==> config.mk <==
export PLATFORM = asap7
export DESIGN_NAME = sccomp_dump
export DESIGN_NICKNAME = d
export VERILOG_FILES = /design/src/rtl/sccomp_dump.sv
export SDC_FILE = /design/constraint.sdc
export NUM_CORES = 1
export LEC_CHECK = 0
export BUFFER_PORTS_ARGS = -buffer_cell BUFx2_ASAP7_75t_R
export CAP_MARGIN = 20
export CORE_ASPECT_RATIO = 0.5
export CORE_MARGIN = 1.2
export CORE_UTILIZATION = 56
export CORNER = TC
export DETAILED_ROUTE_END_ITERATION = 12
export PLACE_DENSITY = 0.86
export SYNTH_ARGS = -nofsm -noshare
export SYNTH_HDL_FRONTEND = slang
export SYNTH_SLANG_ARGS = --single-unit
==> constraint.sdc <==
# times in ps, capacitances in fF
create_clock -name clk -period 930 [get_ports clk]
set_input_delay 186 -clock clk [delete_from_list [all_inputs] [get_ports clk]]
set_output_delay 186 -clock clk [all_outputs]
set_load 10 [all_outputs]
==> src/rtl/sccomp_dump.sv <==
// End-of-run capture unit for sccomp: on a halt PC or cycle-budget trigger it
// freezes the CPU and streams the trigger PC followed by r0..r31 over valid/ready.
module sccomp_dump #(
    parameter logic [31:0] HALT_PC    = 32'h00000048,
    parameter int          MAX_CYCLES = 1000,
    parameter int          CNT_W      = 16
) (
    input  logic        clk,
    input  logic        rstn,
    input  logic [31:0] pc,
    output logic        cpu_hold,
    output logic [4:0]  reg_sel,
    input  logic [31:0] reg_data,
    output logic        out_valid,
    input  logic        out_ready,
    output logic [31:0] out_data,
    output logic        out_last,
    output logic        done,
    output logic        timeout
);

    typedef enum logic [1:0] {RUN, LOAD, EMIT, DONE} state_t;

    localparam logic [CNT_W-1:0] CNT_LAST = CNT_W'(MAX_CYCLES - 1);
    localparam logic [CNT_W-1:0] CNT_SAT  = '1;

    state_t           state, state_nxt;
    logic [CNT_W-1:0] cyc_cnt;
    logic [4:0]       idx;
    logic             word_is_reg;
    logic             trig_pc, trig_to, trig, hs;

    assign trig_pc = (state == RUN) && (pc == HALT_PC);
    assign trig_to = (state == RUN) && (cyc_cnt == CNT_LAST);
    assign trig    = trig_pc | trig_to;
    assign hs      = (state == EMIT) && out_ready;

    // Combinational so the CPU freezes on the triggering edge itself.
    assign cpu_hold = rstn & ((state != RUN) | trig);
    assign reg_sel  = idx;
    assign done     = (state == DONE);

    always_ff @(posedge clk or negedge rstn) begin
        if (!rstn) begin
            state <= RUN;
        end else begin
            state <= state_nxt;
        end
    end

    always_comb begin
        state_nxt = state;
        case (state)
            RUN:     if (trig) state_nxt = EMIT;
            EMIT:    if (hs) state_nxt = out_last ? DONE : LOAD;
            LOAD:    state_nxt = EMIT;
            DONE:    state_nxt = DONE;
            default: state_nxt = RUN;
        endcase
    end

    always_ff @(posedge clk or negedge rstn) begin
        if (!rstn) begin
            cyc_cnt     <= '0;
            idx         <= '0;
            word_is_reg <= 1'b0;
            out_valid   <= 1'b0;
            out_data    <= '0;
            out_last    <= 1'b0;
            timeout     <= 1'b0;
        end else begin
            case (state)
                RUN: begin
                    if (cyc_cnt != CNT_SAT) cyc_cnt <= cyc_cnt + 1'b1;
                    if (trig) begin
                        out_data    <= pc;
                        out_valid   <= 1'b1;
                        out_last    <= 1'b0;
                        timeout     <= trig_to & ~trig_pc;
                        idx         <= '0;
                        word_is_reg <= 1'b0;
                    end
                end
                EMIT: begin
                    if (hs) begin
                        out_valid <= 1'b0;
                        if (out_last) out_last <= 1'b0;
                        // Word 0 (trigger PC) leaves idx at 0 so r0 is read next.
                        else if (word_is_reg) idx <= idx + 5'd1;
                    end
                end
                LOAD: begin
                    out_data    <= (idx == 5'd0) ? 32'd0 : reg_data;
                    out_last    <= (idx == 5'd31);
                    out_valid   <= 1'b1;
                    word_is_reg <= 1'b1;
                end
                default: ;
            endcase
        end
    end

endmodule

* Word-level counts from Yosys, hierarchy flattened *
Index checks and enable logic that the tools add are counted.

word-level totals
  bits in registers = 59
  input port bits = 67
  output and inout port bits = 42

operators by class
  add/subtract/negate cells = 2
  equality and inequality tests = 11
  muxes and demuxes = 18
  bitwise operators = 5
  reductions and logical operators = 15

operators by type and width
  kind                                                                      count
  32-bit 2-to-1 mux                                                         2
  32-bit one-hot mux with 2 select lines                                    1
  32-bit by 7-bit equality test with 1-bit output (second input constant)   1
  5-bit 2-to-1 mux                                                          4
  16-bit by 1-bit adder with 16-bit output (second input constant)          1
  16-bit by 10-bit equality test with 1-bit output (second input constant)  1
  16-bit inequality test (second input constant)                            1
  5-bit one-hot mux with 2 select lines                                     1
  2-bit inequality test (second input constant)                             4
  2-bit one-hot mux with 4 select lines                                     1
  2-bit AND reduction                                                       4
  2-bit 2-to-1 mux                                                          3
  1-bit one-hot mux with 3 select lines                                     2
  2-bit nonzero test                                                        3
  5-bit by 1-bit adder with 5-bit output (second input constant)            1
  5-bit equality test (second input constant)                               1
  5-bit zero test                                                           1
  5-bit AND reduction                                                       1
  2-bit equality test (second input constant)                               2
  1-bit logical AND                                                         3
  1-bit 2-to-1 mux                                                          3
  3-bit AND reduction                                                       1
  3-bit nonzero test                                                        1
  1-bit AND                                                                 2
  5 further kinds                                                           6

* Logic depth before layout (Yosys ltp) *
Gate-level depths: netlist (run 1).

  depth after elaboration = 5
  mapped depth = 8
  mapped depth without buffers = 6

* Least setup slack after synthesis (run 1) *
OpenSTA, ideal clock, no wires.

  path kind = input-to-output
  start = in pc[18]
  end = out cpu_hold
  arrival = 414.4 ps
  required time = 744.0 ps
  setup slack = 329.6 ps
  cell stages on the path = 6
  path buffers = 0
  cell sequence = OR4x1 OR5x1 OR4x1 OA21x2 NAND2x1 AND2x2

on the way
  longest elaborated chain between the ends = 5

ends and longest elaborated chain
  what                                             line  text
  start: declaration                               10    input logic [31:0] pc,
  32-bit by 7-bit equality test with 1-bit output  33    assign trig_pc = (state == RUN) && (pc == HALT_PC);
  1-bit logical AND                                33
  1-bit bitwise OR                                 35    assign trig = trig_pc | trig_to;
  1-bit bitwise OR                                 39    assign cpu_hold = rstn & ((state != RUN) | trig);
  1-bit AND                                        39
  end: declaration                                 11    output logic cpu_hold,

Every way passes these cells.

* Worst setup path after layout (run 1) *
  start = in pc[26]
  end = out cpu_hold

The elaborated chain is that of the path after synthesis.

==> flow_summary_export.csv, run 1 <==
group,metric,value,unit
logic_synthesis,synthArstFlopShare,100,%
drt,vias,3712,
grt,grt_max_degree,61,
logic_synthesis,synth_top_area_cell,"DFFASRHQNx1",
floorplanning,coreArea,75.1,µm²
sta,rsz0062_at_grt,"false",
clocking,cts_hold_buffers,0,
logic_synthesis,synth_flop_cell,"DFFASRHQNx1",
layout,layout_commonest_cell,"BUFx2",
grt,grt_overflow,0,
place,dpl.hpwl,779,µm
logic_synthesis,synthCells,293,
drt,wl_m2,321,µm
place,gp_routability_congestion,0.559,
drt,drt-initial-drc-count,131,
sta,final_max_slew_viol_count,0,
grt,grt_pass1_wl,1650,µm
floorplanning,die_w,15.1,µm
floorplanning,io_pins,109,
clocking,clockBufferDepth,2,
critical_path,r2r_slack,533,ps
critical_path,cp_max_fo,6,
drt,antenna_left,0,
layout,fillers,374,
place,dp.cells,490,
floorplanning,die_h,8.76,µm
place,dp_slack,282,ps
clocking,clock-sinks,59,
clocking,cts_tree,"built",
critical_path,worstSetupPathType,"in -> out",
critical_path,required,744,ps
critical_path,cp-startpoint,"pc[26]",
power,leakagePower,0.0379,µW
layout,finalNonFillerCells,504,
logic_synthesis,netlist_area,45.3,µm²
layout,regMostFlops,"out_data",
layout,areaGrowthSynthToFinish,26.9,%
grt,grt_pass1_vias,3410,
sta,layout_min_cycle_time,651,ps
sta,fin_tns_setup,0,ps
clocking,postCtsSetupBuffers,0,
logic_synthesis,yosys-top-cells-area,"DFFASRHQNx1, AO221x1, OA21x2",
drt,via_per_inst,7.37,
power,pwr_density_cell,7930,nW/µm²
floorplanning,row_count,22,
clocking,clock-root-buffer,"BUFx4",
clocking,worstSkewPairLatency,61,ps
flow_run,maxCapViolations,0,
sta,max_freq,1540,MHz
drt,firstDrtPassIters,4,
clocking,cts_buffers,9,
sta,skew,3.56,ps
logic_synthesis,synth.distinct_cells,29,
layout,drive_gt1_share,42.0,%
sta,slew_headroom,26.1,%
status,status,"completed",
layout,num-nets-final,524,
sta,hold_slack,57.3,ps
power,peakVddDrop,0.00326,V
layout,diodes,0,
drt,finalWirelength,1050,µm
logic_synthesis,ys_ff_latch,59,
layout,postLayoutCoreUtil,76.6,%
hold_path,hold_class,"reg -> reg",
sta,tightest_slew,236,ps
critical_path,end_kind,"primary output",
drt,wl_m4,140,µm
clocking,cts_resized,0,
critical_path,reg2reg_from,"state[0]",
sta,setup_slack,279,ps
drt,drc,0,
drt,route.m3.wl,491,µm
logic_synthesis,synthDominantCellAreaShare,49.4,%
floorplanning,die_area,132,µm²
sta,fin_crit_sh,70.0,%
layout,largest_reg_flops,32,
grt,grt_use_total,9.83,%
drt,wire_per_inst,2.09,µm
logic_synthesis,seq_area_frac_synth,49.4,%
clocking,clk_pin_slew_worst_paths,19,ps
sta,final-setup-viol-count,0,
clocking,htreeDepth,3,
hold_path,hp-start,"out_last",
logic_synthesis,avgSynthCellArea,0.155,µm²
floorplanning,initial_core_util,60.3,%
critical_path,crit_path_start_kind,"input pin",
layout,final_cell_mix,"BUFx2, DFFASRHQNx1, TIEHIx1",
place,portBuffers,108,
critical_path,cp.arrival,465,ps
logic_synthesis,yosys_warnings,1,
sta,hold_viol,0,
[final timing paths]
check | cells after the start | to
min in group asynchronous | 2 | reg_sel[1]
max reg2reg | 6 | out_data[20]
min reg2reg | 1 | out_last
max in group asynchronous | 2 | out_data[8]
min | 1 | out_last
max | 8 | cpu_hold
[cell usage after synthesis, types with 7 or more instances]
cell	number
DFFASRHQNx1	59
INVx1	50
OA21x2	38
AO221x1	31
OR3x1	17
OR4x1	11
AND2x2	8
OAI21x1	8
XOR2x2	8
NAND2x1	7
NOR2x1	7
OR2x2	7
[metal layers]
metal / GRT usage (%) / share of wire [%]
M3: 18.6 / 47
M7: 0 / 0
M5: 5.33 / 9.3
M6: 0 / 0
M4: 4.14 / 13
M2: 20.5 / 31
[where the power goes]
part	internal [µW]	switching, µW	leakage (µW)
registers	113	16.4	0.0101
clock network	37.9	25.4	0.00247
logic	89.5	174	0.0253
total	240	216	0.0379
[layout make-up]
class                   instances  area (µm²)  share of cell area, %
clock buffers                  14        1.88                   3.27
inverters                      50        2.19                   3.81
multi-input cells             168        19.1                   33.3
flip-flops and latches         59        22.4                   38.9
well taps                      44        1.28                   2.23
tie cells                      59        2.58                   4.49
repair buffers                110        8.05                   14.0
[logic make-up (layout without fill, tap and decap cells)]
family | count (synthesis) | after routing | share of synthesized area [%]
AOI/OAI and AO/OA | 89 | 89 | 24.1
xor gates and xnor gates | 12 | 12 | 4.25
buffers and inverters | 65 | 174 | 8.31
DFF | 59 | 59 | 49.4
other | 1 | 59 | 0.0966
and+or+nand+nor | 67 | 67 | 13.9
[per-stage QoR]
stage          cell area, µm²  total power (µW)
2_1_floorplan            47.8               354
3_3_place_gp             55.6               389
3_5_place_dp             55.6               393
4_1_cts                  57.5               456
5_1_grt                  57.5               469
6_report                 57.5               456
[critical path: stages]
cell     delay, ps
BUFx2           16
OR4x1           38
OR5x1           50
OR4x1           49
OA21x2          38
NAND2x1         23
AND2x2          25
BUFx2           38
(Power assumes the default switching activity.)
==> inputs of run 2 (changes only) <==
--- a/config.mk
+++ b/config.mk
@@ -5,14 +5,15 @@
 export SDC_FILE = /design/constraint.sdc
 export NUM_CORES = 1
 export LEC_CHECK = 0
+export ABC_AREA = 1
 export BUFFER_PORTS_ARGS = -buffer_cell BUFx2_ASAP7_75t_R
 export CAP_MARGIN = 20
 export CORE_ASPECT_RATIO = 0.5
 export CORE_MARGIN = 1.2
-export CORE_UTILIZATION = 56
+export CORE_UTILIZATION = 50
 export CORNER = TC
 export DETAILED_ROUTE_END_ITERATION = 12
-export PLACE_DENSITY = 0.86
+export PLACE_DENSITY = 0.79
 export SYNTH_ARGS = -nofsm -noshare
 export SYNTH_HDL_FRONTEND = slang
 export SYNTH_SLANG_ARGS = --single-unit
==> constraint.sdc (replaced) <==
# times in ps, capacitances in fF
create_clock -name clk -period 570 [get_ports clk]
set_input_delay 114 -clock clk [delete_from_list [all_inputs] [get_ports clk]]
set_output_delay 114 -clock clk [all_outputs]
set_load 10 [all_outputs]
==> run 2 against run 1 <==
Against the previous run: non-clock buffer count increased by 5; synthesized cell count increased by 42%; utilization down 14 points; total power grew 76%; worst setup slack worse by 150 ps; die area rose by 37%; register-to-register slack worse by 350 ps; clock skew rose by 0.81 ps; combinational power rose by 94%; clock power is 44% higher; critical path depth fell by 1; global-route usage decreased by 2.1 points.
==> flow_summary_export.csv, run 2 <==
group,metric,value,unit
drt,drc,0,
critical_path,required,456,ps
critical_path,cp.arrival,326,ps
critical_path,cpPeakStageDelay,78,ps
drt,vias,4068,
layout,final_cell_mix,"BUFx2, INVx1, NAND2x1",
critical_path,reg2reg_depth,8,
flow_run,maxCapViolations,0,
layout,layout_commonest_cell,"BUFx2",
logic_synthesis,synthArstFlopShare,100,%
sta,layout_min_cycle_time,440,ps
logic_synthesis,synth.distinct_cells,32,
clocking,clk_pin_slew_worst_paths,20,ps
sta,fin_tns_setup,0,ps
floorplanning,row_count,28,
grt,grt_max_degree,60,
drt,finalWirelength,1100,µm
critical_path,crit_path_start_kind,"flop",
layout,postLayoutCoreUtil,62.1,%
sta,final-setup-viol-count,0,
clocking,cts_buffers,9,
drt,firstDrtPassIters,4,
place,dpl.hpwl,884,µm
grt,grt_pass1_vias,4068,
clocking,cts_resized,0,
layout,num-nets-final,651,
critical_path,crit_buf_inv,1,
status,status,"completed",
sta,hold_viol,0,
critical_path,worstSetupPathType,"reg -> out",
logic_synthesis,avgSynthCellArea,0.144,µm²
logic_synthesis,yosys-top-cells-area,"DFFASRHQNx1, NAND2x2, NAND2x1",
drt,wl_m4,75,µm
sta,slew_headroom,40.9,%
clocking,cts_tree,"built",
sta,fin_crit_sh,77.1,%
grt,grt_overflow,0,
drt,antenna_left,0,
drt,via_per_inst,6.32,
logic_synthesis,synth_top_area_cell,"DFFASRHQNx1",
clocking,htreeDepth,3,
logic_synthesis,synth_flop_cell,"DFFASRHQNx1",
sta,tightest_slew,189,ps
critical_path,end_kind,"primary output",
critical_path,cp_slowest_cell,"DFFASRHQNx1",
layout,diodes,0,
critical_path,cp-startpoint,"cyc_cnt[1]",
place,gp_routability_congestion,0.561,
place,portBuffers,108,
critical_path,cp_top_family,"simple AND/OR/NAND/NOR gates",
critical_path,reg2reg_from,"cyc_cnt[1]",
hold_path,hold_class,"reg -> reg",
floorplanning,die_w,17.9,µm
drt,wl_m2,411,µm
logic_synthesis,synth_commonest_cells,"INVx1, NAND2x1, NAND2x2, DFFASRHQNx1, AO22x1",
floorplanning,die_h,10.1,µm
logic_synthesis,ys_ff_latch,59,
layout,regMostFlops,"out_data",
critical_path,r2r_slack,184,ps
power,leakagePower,0.0489,µW
sta,skew,4.37,ps
clocking,postCtsSetupBuffers,0,
clocking,worstSkewPairLatency,61,ps
logic_synthesis,seq_area_frac_synth,37.4,%
floorplanning,die_area,181,µm²
floorplanning,initial_core_util,51.4,%
floorplanning,coreArea,116,µm²
logic_synthesis,yosys_warnings,1,
layout,areaGrowthSynthToFinish,20.7,%
sta,final_max_slew_viol_count,0,
clocking,clock-sinks,59,
layout,drive_gt1_share,37.9,%
drt,wire_per_inst,1.71,µm
power,peakVddDrop,0.00353,V
power,pwr_density_cell,11100,nW/µm²
critical_path,path_cells,"NOR2x2, NAND2x2, NOR3x1, NAND2x1, OAI21x1, OA21x2, BUFx2",
logic_synthesis,netlist_area,59.8,µm²
hold_path,hold_end,"cyc_cnt[2]",
layout,largest_reg_flops,32,
clocking,clock-root-buffer,"BUFx4",
hold_path,hp-start,"cyc_cnt[2]",
logic_synthesis,synthDominantCellAreaShare,37.4,%
sta,max_freq,2270,MHz
drt,drt-initial-drc-count,99,
grt,grt_use_total,7.76,%
clocking,cts_hold_buffers,0,
clocking,clockBufferDepth,2,
hold_path,hold_depth,1,
drt,route.m3.wl,528,µm
floorplanning,io_pins,109,
critical_path,reg2reg_to,"cyc_cnt[0]",
sta,rsz0062_at_grt,"false",
critical_path,cp_max_fo,6,
logic_synthesis,synthCells,416,
grt,grt_pass1_wl,1810,µm
## run 2: metrics by stage
step                      hold WS [ps]  cell area [µm²]  instances  total power, µW  setup WS [ps]
after floorplan                   54.8             62.4        474              653            209
after global placement            56.1             70.5        628              710            162
after detailed placement          57.4             70.5        628              715            162
after CTS                         57.1             72.1        643              805            129
after global routing              58.3             72.2        644              832            118
final                             56.7             72.2        644              802            130
## run 2: kinds of logic (layout without fill, tap and decap cells)
group	count (synthesis)	count (layout)	synth area share, %
XOR/XNOR	12	12	3.22
AND/OR/NAND/NOR	186	186	35.6
other	1	59	0.0731
flip-flops	59	59	37.4
AO/OA/AOI/OAI	78	78	15.6
buffers and inverters	80	194	8.11
## run 2: layout make-up
cell class,instances,area (µm²)
Fill cell,653,44.1
Tie cell,59,2.58
Sequential cell,59,22.4
Clock buffer,14,1.55
Clock inverter,1,0.0729
Timing Repair Buffer,115,8.60
Tap cell,56,1.63
Multi-Input combinational cell,276,32.6
Inverter,64,2.84
## run 2: worst reg2reg max path, stage delays in order (launching register included)
cell	delay, ps
DFFASRHQNx1	78
NOR2x2	26
NAND2x2	27
NOR2x1	26
NAND3x1	28
NOR3x1	26
AOI21x1	72
BUFx3	55
XNOR2x2	31
## run 2: worst max-delay path by stage
stage | to | slack (ps) | cells after the start
final | cpu_hold | 130 | 7
after global routing | cpu_hold | 118 | 7
after CTS | cpu_hold | 129 | 7
after detailed placement | cpu_hold | 162 | 7
after global placement | cpu_hold | 162 | 7
after floorplan | cpu_hold | 209 | 5
## run 2: routing by layer
layer	part of all wire [%]	vias to the layer above	global-route usage, %
M5	8.0	0	3.76
M2	37	2158	16.2
M3	48	224	15.6
M7	0	-	0
M1	-	1584	-
M6	0	0	0
M4	6.8	102	2.40
## run 2: report_power, final
part	leakage (µW)	internal, µW	switching, µW	total (µW)
logic	0.0373	154	357	511
registers	0.00956	171	29.7	200
clock network	0.00197	48.7	42.5	91.1
total	0.0489	373	429	802
==> inputs of run 3 (changes only) <==
--- a/config.mk
+++ b/config.mk
@@ -5,12 +5,12 @@
 export SDC_FILE = /design/constraint.sdc
 export NUM_CORES = 1
 export LEC_CHECK = 0
-export ABC_AREA = 1
+export ABC_AREA = 0
 export BUFFER_PORTS_ARGS = -buffer_cell BUFx2_ASAP7_75t_R
 export CAP_MARGIN = 20
 export CORE_ASPECT_RATIO = 0.5
 export CORE_MARGIN = 1.2
-export CORE_UTILIZATION = 50
+export CORE_UTILIZATION = 48
 export CORNER = TC
 export DETAILED_ROUTE_END_ITERATION = 12
 export PLACE_DENSITY = 0.79
==> constraint.sdc (replaced) <==
# times in ps, capacitances in fF
create_clock -name clk -period 380 [get_ports clk]
set_input_delay 76 -clock clk [delete_from_list [all_inputs] [get_ports clk]]
set_output_delay 76 -clock clk [all_outputs]
set_load 10 [all_outputs]
==> run 3 against run 2 <==
Against the previous run: the flow now finishes with violations (negative setup slack); die area is 17% lower; sequential share of layout area rose by 6.5 points; worst setup slack got worse by 140 ps; clock-buffer cell count rose by 1; routed wire length decreased by 4.0%; highest routed layer unchanged; sequential power grew 54%.
==> flow_summary_export.csv, run 3 (same netlist as run 1, synthesis figures left out) <==
group,metric,value,unit
layout,largest_reg_flops,32,
drt,wl_m4,109,µm
flow_run,maxCapViolations,0,
grt,grt_max_degree,60,
power,p_sw_share,46.7,%
place,portBuffers,108,
clocking,clock-sinks,59,
floorplanning,die_h,9.27,µm
sta,fin_tns_setup,-12.2,ps
grt,grt_pass1_wl,1620,µm
layout,regMostFlops,"out_data",
critical_path,cp-endpoint,"cpu_hold",
place,gp_routability_congestion,0.538,
place,place_area,56.9,µm²
grt,grt_overflow,0,
sta,skew,3.91,ps
layout,num-nets-final,544,
sta,rsz0062_at_grt,"true",
power,p_comb_share,59.3,%
critical_path,required,304,ps
power,seqPwrFrac,27.1,%
critical_path,crit_path_start_kind,"flop",
critical_path,worstSetupPathType,"reg -> out",
floorplanning,die_w,16.1,µm
layout,final_cell_mix,"BUFx2, DFFASRHQNx1, TIEHIx1",
drt,top_layer_used,"M5",
grt,grt_use_total,8.44,%
drt,route.m3.wl,479,µm
sta,setup_slack,-12.2,ps
sta,final-setup-viol-count,1,
clocking,cts_buffers,9,
floorplanning,coreArea,88.5,µm²
critical_path,r2r_slack,26,ps
drt,finalWirelength,1060,µm
drt,antenna_left,0,
critical_path,cp_max_fo,2,
status,status,"finished with violations",
layout,areaGrowthSynthToFinish,32.0,%
critical_path,reg2reg_depth,7,
drt,drt-initial-drc-count,125,
floorplanning,io_pins,109,
layout,postLayoutCoreUtil,67.5,%
critical_path,reg2reg_from,"state[0]",
place,dp_slack,-28.6,ps
power,pwr_density_cell,19100,nW/µm²
critical_path,cp-startpoint,"state[0]",
layout,diodes,0,
drt,wire_per_inst,2.00,µm
clocking,clock-root-buffer,"BUFx4",
drt,wl_m2,381,µm
drt,via_per_inst,7.08,
sta,slew_headroom,39.7,%
clocking,clockBufferDepth,2,
drt,drc,0,
clocking,cts_hold_buffers,0,
clocking,cts_tree,"built",
place,dpl.hpwl,780,µm
drt,vias,3746,
floorplanning,initial_core_util,51.2,%
sta,tightest_slew,193,ps
sta,layout_min_cycle_time,392,ps
sta,max_freq,2550,MHz
critical_path,end_kind,"primary output",
power,leakagePower,0.0419,µW
floorplanning,row_count,24,
status,violations,"negative setup slack",
clocking,htreeDepth,3,
floorplanning,die_area,150,µm²
layout,layout_commonest_cell,"BUFx2",
power,pwr-share-clk,13.6,%
drt,firstDrtPassIters,4,
critical_path,reg2reg_to,"out_data[16]",
sta,final_max_slew_viol_count,0,
layout,drive_gt1_share,44.7,%
layout,stdcell_area,59.8,µm²
power,peakVddDrop,0.00468,V
power,power.internal,609,µW
power,p_sw,533,µW
clocking,clk_pin_slew_worst_paths,20,ps
clocking,worstSkewPairLatency,61,ps
sta,hold_viol,0,
critical_path,cp.arrival,316,ps
grt,grt_pass1_vias,3339,
sta,fin_crit_sh,103,%
hold_path,hold_class,"in -> reg",
-- run 3: metal layers --
metal,up-vias,track usage (%)
M7,-,0
M6,0,0
M5,0,4.81
M4,94,3.02
M3,301,15.2
M2,2000,18.6
M1,1351,-
-- run 3: repair_timing --
action	CTS	global route
gates resized for setup	5	1
pin swaps	6	3
hold endpoints to repair	0	0
setup endpoints to repair	1	33
cloned	0	1
setup buffers	6	0
-- run 3: worst max-delay path, cell delays in order (launching register included) --
cell	delay, ps
DFFASRHQNx1	69
NAND2x2	14
OR5x1	45
OR5x1	45
OA21x2	27
NAND2x2	14
AND2x4	21
BUFx12f	19
-- run 3: metrics by stage --
| stage | hold slack, ps | cells | power (µW) |
|---|---|---|---|
| after detailed placement | 56.3 | 507 | 976 |
| after global placement | 57.0 | 507 | 971 |
| after CTS | 48.5 | 528 | 1140 |
| after floorplan | 54.2 | 351 | 867 |
| final | 49.1 | 529 | 1140 |
| after global routing | 46.3 | 529 | 1180 |
-- run 3: power groups by stage --
stage               clock network, µW  registers, µW  logic (µW)
floorplan                           0            313         554
global placement                    0            313         658
detailed placement                  0            315         661
CTS                               157            309         674
global route                      165            313         701
finish                            155            309         677
-- run 3: how the worst min path moves through the flow --
stage	from	endpoint	slack (ps)	depth (start not counted)
floorplan	word_is_reg	word_is_reg	54	1
global placement	out_last	out_last	57	1
detailed placement	word_is_reg	word_is_reg	56	1
CTS	out_ready	out_valid	49	3
global route	out_ready	out_valid	46	3
finish	out_ready	out_valid	49	3
-- run 3: cell type report --
cell class / instances / area (µm²)
flip-flops and latches: 59 / 22.4
clock buffers: 15 / 1.92
well taps: 48 / 1.40
tie cells: 59 / 2.58
inverters: 50 / 2.19
repair buffers: 129 / 9.97
fillers: 498 / 28.8
multi-input cells: 169 / 19.3
